[src/rtl/out_port_alloc_if.sv]
// out_port_alloc_if: allocator-side bundle of one output port.
//   req_i    per-input request (head flit routed to this output)
//   vch_i    per-input requested output VC, VCH_W bits each, packed by input
//   tail_i   per-input "head flit is a tail" flag
//   credit_i per-VC credit return strobes from downstream
//   sel_o    one-hot crossbar mux select (zero when no grant)
//   pop_o    per-input dequeue strobe
//   vch_o    VC of the locked packet
//   locked_o allocator holds a packet grant
// master: input-buffer / downstream side; slave: the allocator.
interface out_port_alloc_if #(
    parameter int PORT_N = 5,
    parameter int VCH_N  = 2
);
    localparam int VCH_W = (VCH_N > 1) ? $clog2(VCH_N) : 1;

    logic [PORT_N-1:0]       req_i;
    logic [PORT_N*VCH_W-1:0] vch_i;
    logic [PORT_N-1:0]       tail_i;
    logic [VCH_N-1:0]        credit_i;
    logic [PORT_N-1:0]       sel_o;
    logic [PORT_N-1:0]       pop_o;
    logic [VCH_W-1:0]        vch_o;
    logic                    locked_o;

    modport master (
        output req_i, vch_i, tail_i, credit_i,
        input  sel_o, pop_o, vch_o, locked_o
    );

    modport slave (
        input  req_i, vch_i, tail_i, credit_i,
        output sel_o, pop_o, vch_o, locked_o
    );
endinterface

[src/rtl/out_port_alloc.sv]
// out_port_alloc: per-output-port switch allocator.
// Round-robin picks one eligible input (request present and credit available
// on its requested VC), then holds the grant (wormhole) until that input's
// tail flit pops. Per-VC downstream credit counters gate every pop.
// Ports:
//   clk  clock
//   rst  asynchronous active-high reset
//   bus  out_port_alloc_if.slave (requests/credits in, select/pop/vch/locked out)
// The interface instance must use the same PORT_N / VCH_N as this module.
module out_port_alloc #(
    parameter int PORT_N     = 5,
    parameter int VCH_N      = 2,
    parameter int CREDIT_MAX = 4
) (
    input  logic              clk,
    input  logic              rst,
    out_port_alloc_if.slave   bus
);
    localparam int VCH_W = (VCH_N > 1) ? $clog2(VCH_N) : 1;
    localparam int CRD_W = $clog2(CREDIT_MAX + 1);
    localparam int IDX_W = (PORT_N > 1) ? $clog2(PORT_N) : 1;
    localparam logic [CRD_W-1:0] CRD_FULL = CRD_W'(CREDIT_MAX);

    typedef enum logic {IDLE, LOCKED} state_t;

    state_t            state;
    logic [PORT_N-1:0] sel_q;
    logic [VCH_W-1:0]  vch_q;
    logic              locked_q;
    logic [IDX_W-1:0]  rr;
    logic [IDX_W-1:0]  gnt;
    logic [CRD_W-1:0]  credit [VCH_N];

    logic [PORT_N-1:0] elig;
    logic              found;
    logic [IDX_W-1:0]  win;
    logic [IDX_W-1:0]  idx;
    logic [VCH_W-1:0]  win_vch;
    logic [PORT_N-1:0] pop;
    logic              pop_any;
    logic              tail_done;
    logic [VCH_N-1:0]  cred_dec;
    logic [VCH_N-1:0]  cred_inc;

    // Round-robin search starting at rr; first eligible input wins.
    always_comb begin
        for (int unsigned i = 0; i < PORT_N; i++) begin
            elig[i] = bus.req_i[i] && (credit[bus.vch_i[i*VCH_W +: VCH_W]] != '0);
        end
        found = 1'b0;
        win   = '0;
        idx   = '0;
        for (int unsigned k = 0; k < PORT_N; k++) begin
            idx = IDX_W'((32'(rr) + k) % PORT_N);
            if (!found && elig[idx]) begin
                found = 1'b1;
                win   = idx;
            end
        end
        win_vch = bus.vch_i[32'(win)*VCH_W +: VCH_W];
    end

    // sel_q is only non-zero while LOCKED, so masking with it selects input g.
    always_comb begin
        pop = '0;
        if (state == LOCKED && credit[vch_q] != '0) begin
            pop = sel_q & bus.req_i;
        end
        pop_any   = |pop;
        tail_done = |(pop & bus.tail_i);
        for (int unsigned v = 0; v < VCH_N; v++) begin
            cred_dec[v] = pop_any && (vch_q == VCH_W'(v));
            cred_inc[v] = bus.credit_i[v];
        end
    end

    always_ff @(posedge clk or posedge rst) begin
        if (rst) begin
            state    <= IDLE;
            sel_q    <= '0;
            vch_q    <= '0;
            locked_q <= 1'b0;
            rr       <= '0;
            gnt      <= '0;
            for (int unsigned v = 0; v < VCH_N; v++) begin
                credit[v] <= CRD_FULL;
            end
        end else begin
            for (int unsigned v = 0; v < VCH_N; v++) begin
                if (cred_inc[v] && !cred_dec[v]) begin
                    if (credit[v] != CRD_FULL) begin
                        credit[v] <= credit[v] + 1'b1;
                    end
                end else if (cred_dec[v] && !cred_inc[v]) begin
                    credit[v] <= credit[v] - 1'b1;
                end
            end

            case (state)
                IDLE: begin
                    if (found) begin
                        sel_q    <= PORT_N'(1) << win;
                        vch_q    <= win_vch;
                        locked_q <= 1'b1;
                        gnt      <= win;
                        state    <= LOCKED;
                    end else begin
                        sel_q    <= '0;
                        locked_q <= 1'b0;
                    end
                end
                LOCKED: begin
                    if (tail_done) begin
                        sel_q    <= '0;
                        locked_q <= 1'b0;
                        rr       <= (gnt == IDX_W'(PORT_N - 1)) ? '0 : gnt + 1'b1;
                        state    <= IDLE;
                    end
                end
                default: state <= IDLE;
            endcase
        end
    end

    assign bus.sel_o    = sel_q;
    assign bus.pop_o    = pop;
    assign bus.vch_o    = vch_q;
    assign bus.locked_o = locked_q;

    a_sel_onehot0: assert property (@(posedge clk) disable iff (rst) $onehot0(sel_q));
    a_pop_in_sel:  assert property (@(posedge clk) disable iff (rst) (pop & ~sel_q) == '0);
    a_locked_sel:  assert property (@(posedge clk) disable iff (rst) locked_q == (|sel_q));

    // A return while already full is a downstream protocol error.
    for (genvar gv = 0; gv < VCH_N; gv++) begin : g_ovf
        a_credit_ovf: assert property (@(posedge clk) disable iff (rst)
            !(cred_inc[gv] && !cred_dec[gv] && credit[gv] == CRD_FULL));
    end
endmodule
[src/flat_wrapper.sv]
// flat-port wrapper written by rule: the top's interface ports become plain ports
module out_port_alloc_flat 
#(
    parameter int PORT_N     = 5,
    parameter int VCH_N      = 2,
    parameter int CREDIT_MAX = 4
)
  (clk, rst, bus_req_i, bus_vch_i, bus_tail_i, bus_credit_i, bus_sel_o, bus_pop_o, bus_vch_o, bus_locked_o);
  out_port_alloc_if #(.PORT_N(PORT_N), .VCH_N(VCH_N)) bus_i ();
  input  logic clk;
  input  logic rst;
  input wire logic [$bits(bus_i.req_i)-1:0] bus_req_i;
  input wire logic [$bits(bus_i.vch_i)-1:0] bus_vch_i;
  input wire logic [$bits(bus_i.tail_i)-1:0] bus_tail_i;
  input wire logic [$bits(bus_i.credit_i)-1:0] bus_credit_i;
  output wire logic [$bits(bus_i.sel_o)-1:0] bus_sel_o;
  output wire logic [$bits(bus_i.pop_o)-1:0] bus_pop_o;
  output wire logic [$bits(bus_i.vch_o)-1:0] bus_vch_o;
  output wire logic [$bits(bus_i.locked_o)-1:0] bus_locked_o;
  assign bus_i.req_i = bus_req_i;
  assign bus_i.vch_i = bus_vch_i;
  assign bus_i.tail_i = bus_tail_i;
  assign bus_i.credit_i = bus_credit_i;
  assign bus_sel_o = bus_i.sel_o;
  assign bus_pop_o = bus_i.pop_o;
  assign bus_vch_o = bus_i.vch_o;
  assign bus_locked_o = bus_i.locked_o;
  out_port_alloc #(.PORT_N(PORT_N), .VCH_N(VCH_N), .CREDIT_MAX(CREDIT_MAX)) u_core (.clk(clk), .rst(rst), .bus(bus_i));
endmodule
[config.mk]
export PLATFORM = ihp-sg13g2
export DESIGN_NAME = out_port_alloc_flat
export DESIGN_NICKNAME = d
export VERILOG_FILES = /design/src/rtl/out_port_alloc_if.sv /design/src/rtl/out_port_alloc.sv /design/src/flat_wrapper.sv
export SDC_FILE = /design/constraint.sdc
export NUM_CORES = 1
export LEC_CHECK = 0
export BUFFER_PORTS_ARGS = -buffer_cell sg13g2_buf_2
export CORE_MARGIN = 20
export CORE_UTILIZATION = 55
export CTS_BUF_LIST = sg13g2_buf_4 sg13g2_buf_8
export DETAILED_ROUTE_END_ITERATION = 6
export GPL_TIMING_DRIVEN = 0
export PLACE_DENSITY = 0.82
export SLEW_MARGIN = 25
export SYNTH_ARGS = -nofsm -noshare
export SYNTH_HDL_FRONTEND = slang
export SYNTH_SLANG_ARGS = --single-unit
[constraint.sdc]
create_clock -name clk -period 2 [get_ports clk]
set_input_delay 0.1 -clock clk [delete_from_list [all_inputs] [get_ports clk]]
set_output_delay 0.1 -clock clk [all_outputs]
set_load 0.1 [all_outputs]
=== Word-level counts from Yosys, hierarchy flattened ===
Index checks and enable logic that the tools add are counted.

* Output and inout bits: 12
* Bits in registers: 20

* Bitwise operators: 10
* Div/mod/pow operators: 5
* Add/sub/neg operators: 9
* Shifts and indexed selects: 2
* Eq/ne operators: 6
* Mux-type cells: 54
* Reduce and logical (&&, ||, !) cells: 38
* Order comparisons: 11

{| class="wikitable"
|+ Operators with widths
! operator !! count
|-
| 32-bit by 3-bit modulo with 32-bit output, second input constant || 4
|-
| 3-bit 2-to-1 mux || 30
|-
| 3-bit by 3-bit modulo with 32-bit output, second input constant || 1
|-
| 3-bit by 4-bit less-than comparator with 1-bit output, second input constant || 5
|-
| 3-bit nonzero test || 6
|-
| 1-bit logical AND || 16
|-
| 1-bit binary-select mux with 3-bit select || 5
|-
| 5-bit 2-to-1 mux || 3
|-
| 1-bit 2-to-1 mux || 13
|-
| 2-bit greater-or-equal comparator, second input constant || 6
|-
| 1-bit NOT with 2-bit output || 6
|-
| 5-bit bitwise AND || 2
|-
| 5-bit case mux with 2 select lines || 1
|-
| 5-bit OR reduction || 2
|-
| 3-bit by 1-bit adder with 3-bit output, second input constant || 3
|-
| 3-bit by 2-bit adder with 4-bit output, second input constant || 2
|-
| 1-bit zero test || 8
|-
| 2-bit AND reduction || 4
|-
| 2-bit inequality test, second input constant || 3
|-
| 3-bit inequality test, second input constant || 2
|-
| 3-bit by 1-bit subtractor with 3-bit output, second input constant || 2
|-
| 5-bit by 4-bit indexed part select with 1-bit output || 1
|-
| 1-bit by 3-bit << shifter with 5-bit output, first input constant || 1
|-
| 3-bit by 1-bit adder with 4-bit output, second input constant || 1
|-
| other kinds (5) || 8
|}

=== Longest topological paths before layout ===
Gate-level depths: netlist (run 1).

* Depth after elaboration: 24
* Gate-level depth with buffers: 12

=== Least setup slack after synthesis (run 1) ===
OpenSTA, ideal clock, no wires.

* Path kind: reg-to-reg
* Start: reg u_core.vch_q, in the netlist u_core.bus.vch_o
* End: reg u_core.locked_q, in the netlist u_core.bus.locked_o
* Arrival: 1.966 ns
* Library setup time: 0.120 ns
* Slack: -0.087 ns
* Path buffers: 0
* Clock period less this slack: 2.087 ns
* Required time: 1.880 ns
* Stages on the path, launching flop included: 9
* Path through: dfrbpq_1 > nand3_1 > and3_1 > nand3_1 > inv_1 > a22oi_1 > nand4_1 > nor2_1 > a21o_1

* Word-level cells in the longest chain between the ends: 10

{| class="wikitable"
|+ RTL lines
! what !! RTL line !! source
|-
| from (decl) || out_port_alloc.sv:28 || <nowiki>logic [VCH_W-1:0] vch_q;</nowiki>
|-
| from (signal assigned) || out_port_alloc.sv:103 || <nowiki>vch_q <= win_vch;</nowiki>
|-
| 1-bit NOT with 2-bit output (not written as such) || out_port_alloc.sv:66 || <nowiki>if (state == LOCKED && credit[vch_q] != '0) begin</nowiki>
|-
| 3-bit 2-to-1 mux (not written as such) (3 in a row) || out_port_alloc.sv:66 ||
|-
| 3-bit nonzero test || out_port_alloc.sv:66 ||
|-
| 1-bit logical AND || out_port_alloc.sv:66 ||
|-
| 5-bit 2-to-1 mux || out_port_alloc.sv:66 ||
|-
| net bus_pop_o[3] || flat_wrapper.sv:17 || <nowiki>output wire logic [$bits(bus_i.pop_o)-1:0] bus_pop_o;</nowiki>
|-
| 5-bit bitwise AND || out_port_alloc.sv:70 || <nowiki>tail_done = |(pop & bus.tail_i);</nowiki>
|-
| 5-bit OR reduction || out_port_alloc.sv:70 ||
|-
| 2-bit inequality test (no line) || -- ||
|-
| to (signal assigned) || out_port_alloc.sv:82 || <nowiki>locked_q <= 1'b0;</nowiki>
|-
| to (signal assigned) || out_port_alloc.sv:104 || <nowiki>locked_q <= 1'b1;</nowiki>
|-
| to (signal assigned) || out_port_alloc.sv:109 || <nowiki>locked_q <= 1'b0;</nowiki>
|-
| to (decl) || out_port_alloc.sv:29 || <nowiki>logic locked_q;</nowiki>
|}

The timed path passes the listed nets, and every way through them passes these cells. The select of a mux whose other input is x is not followed.
A chain may end at the register's enable or synchronous reset.

=== Final worst setup path (run 1) ===
* Start: reg u_core.credit[3] in the netlist's numbering
* End: reg u_core.vch_q, in the netlist u_core.bus.vch_o

* Word-level cells in the longest chain between the ends: 21
* Elaborated cells on any way between the ends: 55
* Classes of those cells: 1 x shift; 35 x mux; 19 x reduce/logical

{| class="wikitable"
|+ RTL lines
! what !! RTL line !! source
|-
| from (decl) || out_port_alloc.sv:32 || <nowiki>logic [CRD_W-1:0] credit [VCH_N];</nowiki>
|-
| from (signal, indexed assignment) || out_port_alloc.sv:92 || <nowiki>credit[v] <= credit[v] + 1'b1;</nowiki>
|-
| from (signal, indexed assignment) || out_port_alloc.sv:95 || <nowiki>credit[v] <= credit[v] - 1'b1;</nowiki>
|-
| 3-bit 2-to-1 mux (not written as such) (3 in a row) || out_port_alloc.sv:48 || <nowiki>elig[i] = bus.req_i[i] && (credit[bus.vch_i[i*VCH_W +: VCH_W]] != '0);</nowiki>
|-
| 3-bit nonzero test || out_port_alloc.sv:48 ||
|-
| 1-bit logical AND || out_port_alloc.sv:48 ||
|-
| 1-bit binary-select mux with 3-bit select || out_port_alloc.sv:55 || <nowiki>if (!found && elig[idx]) begin</nowiki>
|-
| 1-bit 2-to-1 mux (not written as such) || out_port_alloc.sv:55 ||
|-
| 1-bit 2-to-1 mux || out_port_alloc.sv:55 ||
|-
| 1-bit zero test || out_port_alloc.sv:55 ||
|-
| 1-bit logical AND || out_port_alloc.sv:55 ||
|-
| [3 not listed] || -- ||
|-
| 1-bit 2-to-1 mux || out_port_alloc.sv:55 ||
|-
| 1-bit zero test || out_port_alloc.sv:55 ||
|-
| 1-bit logical AND || out_port_alloc.sv:55 ||
|-
| 1-bit 2-to-1 mux || out_port_alloc.sv:55 ||
|-
| 1-bit zero test || out_port_alloc.sv:55 ||
|-
| 1-bit logical AND || out_port_alloc.sv:55 ||
|-
| 3-bit 2-to-1 mux or 1-bit 2-to-1 mux (tied branches) || out_port_alloc.sv:55 ||
|-
| 5-bit by 4-bit indexed part select with 1-bit output or 2-bit AND reduction (tied branches) || -- ||
|}

Parallel ways exist; a longest one is shown, timed or not. The select of a mux whose other input is x is not followed.

==> flow_summary.json, run 1 <==
{
  "clock_path_buffers": 2,
  "cts_sinks": 20,
  "gr-total-overflow": 0,
  "arrival_ns": 2.09,
  "switching_share_pct": 45.04,
  "ys_types": 30,
  "grt_pass1_vias": 2188,
  "num_tap_cells": 0,
  "tns_ns": -0.009072,
  "p_switching_w": 0.001456,
  "pin_count": 31,
  "min_from": "bus_credit_i[0]",
  "final.min_clock_period_ns": 2.009,
  "drc": 0,
  "gp_congestion": 0.4906,
  "p_leak_nw": 128.6,
  "worst_hold_path.endpoint": "u_core.credit[3]",
  "die_area_mm2": 0.01428,
  "clk_pin_slew_ns": 0.04,
  "grt_first_pass_wirelength_mm": 13.39,
  "path_buf_inv": 5,
  "cp_cell_sequence": "nor2_2 > buf_4 > a221oi_1 > buf_4 > buf_8 > nand3_1 > nand4_1 > buf_1 > or2_1 > o21ai_1 > and3_1 > nand3_1 > buf_1 > a221oi_1 > or4_1",
  "tritoncts": "done",
  "cp_slowest_cell": "dfrbpq_2",
  "ys.flop_type": "dfrbpq_1",
  "cts_buffers": 5,
  "final-max-slew-violation-count": 0,
  "seq_power_share_pct": 28.2,
  "syn_area_per_cell_um2": 12.45,
  "synth.area.mux_share_pct": 4.230,
  "outcome": "finished with violations",
  "diodes": 0,
  "rr_startpoint": "u_core.credit[3]",
  "vias": 2402,
  "relSlewSlack_pct": 88.97,
  "area.growth.synth_to_final_pct": 24.18,
  "synth_compound_area_share_pct": 21.56,
  "track_usage_pct": 8.351,
  "drv_fanout": 0,
  "fillCellCount": 308,
  "ff2ff_path_depth": 15,
  "hold_path_depth": 4,
  "antenna_left": 0,
  "tightest_slew_ns": 0.2766,
  "dp_cells": 324,
  "ctsHoldBuffers": 0,
  "portBuffers": 30,
  "regToRegEndpoint": "u_core.bus.vch_o",
  "violations": "setup timing",
  "total_power_w": 0.003232,
  "drt-wirelength-per-cell_um": 24.35,
  "antenna_found_initial": 0,
  "timing.fmax_ghz": 0.4977,
  "synth_area_mm2": 0.003475,
  "netlist_instances": 279,
  "syn-num-nets": 298,
  "hold_path.class": "in -> reg",
  "drv_cap": 0,
  "dp_hpwl_mm": 6.716,
  "drt-initial-drc-count": 153,
  "crit_fanout": 8,
  "synth_simple_gate_area_share_pct": 37.44,
  "cts_max_level": 2,
  "layout_commonest_cell": "buf_2",
  "die_h_um": 119.5,
  "fin_cells": 366,
  "crit_family": "simple AND/OR/NAND/NOR gates",
  "nets": 384,
  "dr.pass1.iters": 4,
  "peakVddDrop_uv": 10010,
  "routed_via_density": 6.563,
  "rsz0062_at_grt": "true",
  "grt_max_degree": 9,
  "setup_slack_ns": -0.009072,
  "clkLatencyLatePin_ns": 0.19,
  "ys_warn_count": 1,
  "path_class": "reg -> reg",
  "cp.required_ns": 2.08,
  "layout_common_cells": "buf_2, buf_1, nand2_1, inv_1, nand3_1",
  "synth_seq_area_share_pct": 28.20,
  "r2r_setup_slack_ns": -0.009,
  "slowest_delay_ns": 0.20,
  "p_per_area_mw_per_mm2": 749.1,
  "setup_viol": 1,
  "p_int_w": 0.001776,
  "initial_core_util_pct": 58.03,
  "yosys_register_bits": 20,
  "row_count": 20,
  "timing.final.crit_share_pct": 100.5,
  "cts_root_buffer": "buf_4",
  "pwr-share-clk_pct": 5.9,
  "routed_wl_mm": 8.913,
  "final-hold-violation-count": 0,
  "start_kind": "flip-flop",
  "core_area_mm2": 0.005988,
  "end_kind": "flip-flop",
  "drive_gt1_share_pct": 19.95,
  "synth_comb_area_leader": "simple AND/OR/NAND/NOR gates",
  "die_w_um": 119.5,
  "combPwrFrac_pct": 65.9,
  "synth-xor-area-share_pct": 2.507,
  "fin_worst_skew_ns": 0.004096
}
## area by class of cell
type	count	area, um^2	share of cell area (%)
clock inverter	3	16.33	0.3785
multi-input combinational	229	2313	53.62
sequential	20	992.5	23.00
clock buffer	5	72.58	1.682
timing repair buffer	79	709.4	16.44
buffer	9	96.16	2.229
inverter	21	114.3	2.649
## power by group through the flow
stage	registers (W)	clock network, W	logic [W]
final	0.000911	0.000192	0.00213
after CTS	0.000917	0.000198	0.00189
after floorplan	0.00107	0	0.00117
after global routing	0.000923	0.000217	0.00228
after global placement	0.000925	0	0.00166
after detailed placement	0.000918	0	0.00174
## metrics by stage
stage	instance area, um^2	setup WS (ns)	utilization [%]	hold slack [ns]
after global routing	4315	-0.08424	72.06	0.1903
after CTS	4102	0.005259	68.52	0.1755
final	4315	-0.009072	72.06	0.1931
after floorplan	3476	0.1105	-	0.2480
after global placement	3749	-0.07450	62.61	0.2806
after detailed placement	3857	-0.2871	64.42	0.2809
## cells in the mapped netlist (5+ instances only)
| cell | number | area, um^2 |
|---|---|---|
| inv_1 | 21 | 114.3 |
| a21oi_1 | 23 | 208.7 |
| and3_1 | 6 | 76.20 |
| nand3b_1 | 5 | 63.50 |
| nand2b_1 | 13 | 117.9 |
| o21ai_1 | 23 | 208.7 |
| a221oi_1 | 8 | 116.1 |
| nand3_1 | 24 | 217.7 |
| a22oi_1 | 7 | 75.94 |
| nor2b_1 | 8 | 72.58 |
| mux2_1 | 6 | 108.9 |
| dfrbpq_1 | 20 | 979.8 |
| and2_1 | 9 | 81.65 |
| nand2_1 | 34 | 246.8 |
| nor3_1 | 5 | 45.36 |
| nor2_1 | 19 | 137.9 |
| nand4_1 | 9 | 97.98 |
| a21o_1 | 11 | 139.7 |
## kinds of logic after synthesis
kind of cell	count (synthesis)
buffers and inverters	30
AND/OR/NAND/NOR	144
flip-flops	20
multiplexers	7
XOR/XNOR	6
AO/OA/AOI/OAI	72
## timing repair
action	in CTS	in global routing
pin swaps	13	19
gates resized for setup	17	15
setup buffers	14	20
setup endpoints to repair	11	11
## worst reg2reg max path, delay by kind of cell (launching register included)
kind	cells	stage delay (ns)
AND/OR/NAND/NOR	7	0.87
buffers and inverters	5	0.53
AO/OA/AOI/OAI	3	0.29
flip-flops	1	0.20
## state kept, by name (all words and copies together) (netlist names)
register	flops
u_core.bus.locked_o	1
u_core.gnt	3
u_core.rr	3
u_core.state	1
u_core.credit	6
u_core.bus.vch_o	1
u_core.bus.sel_o	5
## routing by layer
metal | up-vias | GRT usage [%] | wire length [um]
Metal2 | 1043 | 21.94 | 4512
Metal3 | 170 | 12.40 | 3569
Metal1 | 1181 | - | -
Metal5 | - | 0 | 29
Metal4 | 8 | 0.3730 | 801
## worst max-delay path by stage
| stage | start | to | cells past startpoint |
|---|---|---|---|
| after global placement | u_core.credit[1] | u_core.bus.vch_o | 10 |
| after detailed placement | u_core.credit[2] | u_core.bus.vch_o | 13 |
| after CTS | u_core.credit[5] | u_core.bus.vch_o | 13 |
| final | u_core.credit[3] | u_core.bus.vch_o | 15 |
| after floorplan | u_core.bus.vch_o | u_core.bus.locked_o | 8 |
| after global routing | u_core.credit[5] | u_core.bus.vch_o | 15 |
No activity file was read; power rests on OpenSTA's default activity.
==> run 2: changes to the inputs <==
--- a/config.mk
+++ b/config.mk
@@ -12,6 +12,7 @@
 export DETAILED_ROUTE_END_ITERATION = 6
 export GPL_TIMING_DRIVEN = 0
 export PLACE_DENSITY = 0.82
+export SKIP_LAST_GASP = 1
 export SLEW_MARGIN = 25
 export SYNTH_ARGS = -nofsm -noshare
 export SYNTH_HDL_FRONTEND = slang
==> flow_summary.json, run 2 (same netlist as run 1, synthesis figures left out) <==
{
  "area.growth.synth_to_final_pct": 25.07,
  "cts_root_buffer": "buf_4",
  "largest_reg_flops": 6,
  "dp_hpwl_mm": 6.716,
  "slowest_delay_ns": 0.21,
  "gr-total-overflow": 0,
  "path_class": "reg -> reg",
  "fin_util_pct": 72.58,
  "final.min_clock_period_ns": 1.988,
  "worstSetupStartpoint": "u_core.credit[3]",
  "seq_power_share_pct": 28.1,
  "critPathCapture": "u_core.bus.vch_o",
  "gp_congestion": 0.4906,
  "drt-wirelength-per-cell_um": 24.35,
  "antenna_left": 0,
  "die_h_um": 119.5,
  "arrival_ns": 2.06,
  "r2r_setup_slack_ns": 0.01,
  "grt_pass1_vias": 2187,
  "outcome": "complete, no violations",
  "place_area_mm2": 0.003857,
  "die_w_um": 119.5,
  "drive_gt1_share_pct": 20.44,
  "drv_fanout": 0,
  "antenna_found_initial": 0,
  "p_switching_w": 0.001458,
  "setup_viol": 0,
  "fin_worst_skew_ns": 0.004059,
  "switching_share_pct": 44.80,
  "clock_path_buffers": 2,
  "grt_max_degree": 9,
  "drt-initial-drc-count": 125,
  "fillCellCount": 309,
  "row_count": 20,
  "dr.pass1.iters": 4,
  "clkLatencyLatePin_ns": 0.19,
  "routed_via_density": 6.599,
  "drv_cap": 0,
  "tightest_slew_ns": 0.2621,
  "final-hold-violation-count": 0,
  "regToRegEndpoint": "u_core.bus.vch_o",
  "grt_first_pass_wirelength_mm": 13.42,
  "start_kind": "flip-flop",
  "rr_startpoint": "u_core.credit[3]",
  "layout_common_cells": "buf_1, buf_2, nand2_1, nand3_1",
  "cts_max_level": 2,
  "cp_slowest_cell": "dfrbpq_2",
  "p_per_area_mw_per_mm2": 749.1,
  "ctsHoldBuffers": 0,
  "nets": 385,
  "peakVddDrop_uv": 6655,
  "tns_ns": 0,
  "drc": 0,
  "track_usage_pct": 8.365,
  "cts_buffers": 5,
  "fin_area_mm2": 0.004345,
  "timing.fmax_ghz": 0.5031,
  "combPwrFrac_pct": 66.0,
  "tritoncts": "done",
  "holdWs_ns": 0.1891,
  "ff2ff_path_depth": 16,
  "cp.required_ns": 2.08,
  "final-max-slew-violation-count": 0,
  "num_tap_cells": 0,
  "routed_wl_mm": 8.937,
  "cp_cell_sequence": "nor2_2 > buf_8 > a221oi_1 > buf_4 > buf_8 > nand2b_1 > nand4_1 > buf_1 > buf_1 > a21oi_1 > o21ai_1 > nand4_1 > buf_2 > nand2_2 > and4_1 > or4_1",
  "diodes": 0,
  "rsz0062_at_grt": "true",
  "timing.final.crit_share_pct": 99.38,
  "crit_fanout": 8,
  "pwr-share-clk_pct": 5.9,
  "largest-register": "u_core.credit",
  "portBuffers": 30,
  "vias": 2422,
  "initial_core_util_pct": 58.03,
  "pin_count": 31,
  "p_int_w": 0.001797,
  "p_leak_nw": 127.1,
  "die_area_mm2": 0.01428,
  "clk_pin_slew_ns": 0.04,
  "end_kind": "flip-flop",
  "core_area_mm2": 0.005988,
  "cts_sinks": 20,
  "relSlewSlack_pct": 89.55,
  "hold_path.class": "in -> reg"
}
## run 2: metal layers
metal / vias to the layer above / wire length (um) / GRT usage, %
Metal3: 171 / 3606 / 12.40
Metal1: 1185 / - / -
Metal4: 8 / 854 / 0.3730
Metal2: 1058 / 4423 / 22.01
Metal5: - / 52 / 0
## run 2: final cells by class
cell class / count / area (um^2) / area share, %
plain buffers: 9 / 105.2 / 2.422
flip-flops and latches: 20 / 994.3 / 22.88
clock inverters: 3 / 16.33 / 0.3758
repair buffers: 80 / 723.9 / 16.66
clock buffers: 5 / 72.58 / 1.670
inverters: 21 / 116.1 / 2.672
multi-input cells: 229 / 2317 / 53.32
## run 2: worst min-delay path by stage
stage,start,cells after the start,to
6_report,bus_credit_i[0],4,u_core.credit[3]
5_1_grt,bus_credit_i[0],4,u_core.credit[3]
4_1_cts,bus_credit_i[0],4,u_core.credit[3]
3_5_place_dp,u_core.bus.sel_o[0],2,u_core.bus.sel_o[0]
3_3_place_gp,u_core.bus.sel_o[0],2,u_core.bus.sel_o[0]
2_1_floorplan,bus_credit_i[0],3,u_core.credit[3]
## run 2: repair_timing
| action | CTS | global route |
|---|---|---|
| pin swaps | 11 | 20 |
| setup buffers | 14 | 22 |
| gates resized for setup | 15 | 22 |
| endpoints found under the setup margin | 11 | 11 |
## run 2: metrics by stage
step	setup slack, ns	total power (W)	std cells
after CTS	-0.01412	0.002996	346
after global placement	-0.07450	0.002588	309
after floorplan	0.1105	0.002239	279
after detailed placement	-0.2871	0.002661	324
after global routing	-0.1115	0.003447	367
final	0.01244	0.003255	367
## run 2: critical path, delay by kind of cell, from the launching register on
kind	cells	cell delay (ns)
compound gates	3	0.35
buf+inv	6	0.59
flops	1	0.21
simple gates	7	0.75
## run 2: power groups by stage
stage | sequential, W | clock (W) | combinational [W]
floorplan | 0.00107 | 0 | 0.00117
global placement | 0.000925 | 0 | 0.00166
detailed placement | 0.000918 | 0 | 0.00174
CTS | 0.000915 | 0.000198 | 0.00188
global route | 0.000928 | 0.000216 | 0.00230
finish | 0.000915 | 0.000193 | 0.00215
==> run 3: changes to the inputs <==
==> constraint.sdc (replaced) <==
create_clock -name clk -period 2.3 [get_ports clk]
set_input_delay 0.115 -clock clk [delete_from_list [all_inputs] [get_ports clk]]
set_output_delay 0.115 -clock clk [all_outputs]
set_load 0.1 [all_outputs]
==> flow_summary.json, run 3 (same netlist as run 1, synthesis figures left out) <==
{
  "outcome": "complete, no violations",
  "grt_pass1_vias": 2055,
  "pin_count": 31,
  "final-max-slew-violation-count": 0,
  "tightest_slew_ns": 0.3961,
  "total_power_w": 0.002543,
  "die_h_um": 119.5,
  "row_count": 20,
  "drive_gt1_share_pct": 13.73,
  "use_metal3_pct": 11.84,
  "tritoncts": "done",
  "ff2ff_path_depth": 13,
  "diodes": 0,
  "gp_congestion": 0.4933,
  "drv_fanout": 0,
  "cp.required_ns": 2.38,
  "nets": 356,
  "relSlewSlack_pct": 84.20,
  "drt-initial-drc-count": 148,
  "routed_wl_mm": 8.199,
  "path_class": "reg -> reg",
  "grt_max_degree": 9,
  "layout_commonest_cell": "buf_2",
  "grt.busiest_layer": "Metal2",
  "arrival_ns": 2.28,
  "drt-wirelength-per-cell_um": 24.47,
  "grt_first_pass_wirelength_mm": 12.64,
  "area.growth.synth_to_final_pct": 14.52,
  "timing.final.crit_share_pct": 95.67,
  "wl_metal3_mm": 3.517,
  "drv_cap": 0,
  "regArea_um2": 979.8,
  "start_kind": "flip-flop",
  "fin_worst_skew_ns": 0.007822,
  "hold_path_depth": 4,
  "fin_util_pct": 66.45,
  "portBuffers": 30,
  "core_area_mm2": 0.005988,
  "track_usage_pct": 7.922,
  "peakVddDrop_uv": 5815,
  "antenna_left": 0,
  "final-hold-violation-count": 0,
  "routed_via_density": 6.690,
  "p_per_area_mw_per_mm2": 639.2,
  "crit_fanout": 8,
  "cts_max_level": 2,
  "wl_metal2_mm": 4.105,
  "final.min_clock_period_ns": 2.200,
  "clk_pin_slew_ns": 0.05,
  "wl_metal4_um": 528,
  "dp_hpwl_mm": 6.670,
  "use_metal4_pct": 0,
  "num_tap_cells": 0,
  "layout_common_cells": "buf_2, nand2_1, nand3_1, a21oi_1, o21ai_1",
  "crit_family": "simple AND/OR/NAND/NOR gates",
  "cp.depth": 13,
  "cts_root_buffer": "buf_4",
  "dr.pass1.iters": 4,
  "fillCellCount": 338,
  "tns_ns": 0,
  "gr-total-overflow": 0,
  "end_kind": "flip-flop",
  "cp_slowest_cell": "o21ai_1",
  "setup_viol": 0,
  "cts_buffers": 5,
  "grt_util_metal2_pct": 21.06,
  "cp_cell_sequence": "nor2b_2 > buf_2 > a221oi_1 > buf_4 > buf_2 > nand3_1 > nand4_1 > o21ai_1 > mux2_1 > and3_1 > nand3_1 > a221oi_1 > or4_1",
  "ctsHoldBuffers": 0,
  "clkLatencyLatePin_ns": 0.19,
  "timing.fmax_ghz": 0.4545,
  "largest_reg_flops": 6,
  "initial_core_util_pct": 58.03,
  "holdWs_ns": 0.1716,
  "antenna_found_initial": 0,
  "largest-register": "u_core.credit",
  "die_w_um": 119.5,
  "slowest_delay_ns": 0.30,
  "clock_path_buffers": 2,
  "cts_sinks": 20,
  "vias": 2241,
  "drc": 0,
  "die_area_mm2": 0.01428,
  "hold_path.class": "in -> reg",
  "path_buf_inv": 3,
  "p_leak_nw": 139.6,
  "multi_input_area_mm2": 0.002284
}
run 3: power breakdown:
| part | internal, W | switching (W) |
|---|---|---|
| Sequential | 0.000695 | 0.0000997 |
| Clock | 0.0000800 | 0.0000794 |
| Combinational | 0.000595 | 0.000995 |
run 3: area by class of cell:
class                           instances  area share (%)
Sequential cell                        20           24.62
Buffer                                  9           2.417
Timing Repair Buffer                   51           10.85
Multi-Input combinational cell        229           57.41
Clock buffer                            5           1.824
Inverter                               21           2.873
run 3: routing by layer:
layer   up-vias  share of wire [%]
Metal4        4                6.4
Metal3      105                 43
Metal2     1009                 50
Metal5        -               0.57
Metal1     1123                  -
run 3: worst paths after layout:
check	startpoint	end	slack, ns
setup reg to reg	u_core.credit[2]	u_core.bus.vch_o	0.1
setup / recovery	u_core.credit[2]	u_core.bus.vch_o	0.1
hold / removal	bus_credit_i[0]	u_core.credit[3]	0.17
hold reg to reg	u_core.bus.sel_o[0]	u_core.bus.sel_o[0]	0.30
min in group asynchronous	rst	u_core.credit[5]	0.33
max in group asynchronous	rst	u_core.gnt[1]	1.41
run 3: per-stage QoR:
step	instances	setup slack, ns	cell area (um^2)
final	335	0.09957	3979
after global routing	335	-0.01272	3979
after CTS	329	0.008945	3928
after detailed placement	324	-0.001142	3856
after global placement	309	0.2230	3747
after floorplan	279	0.2133	3475
run 3: tightest hold or removal path: stages:
cell and delay [ns]:
buf_2 0.07, o21ai_1 0.05, nand3b_1 0.05, o21ai_1 0.04
run 3: what timing repair did:
action | 4_1_cts | 5_1_grt
gates resized for setup | 0 | 4
cloned | 0 | 0
endpoints found under the hold margin | 0 | 0
pin swaps | 1 | 6
setup buffers | 0 | 6
endpoints found under the setup margin | 1 | 8
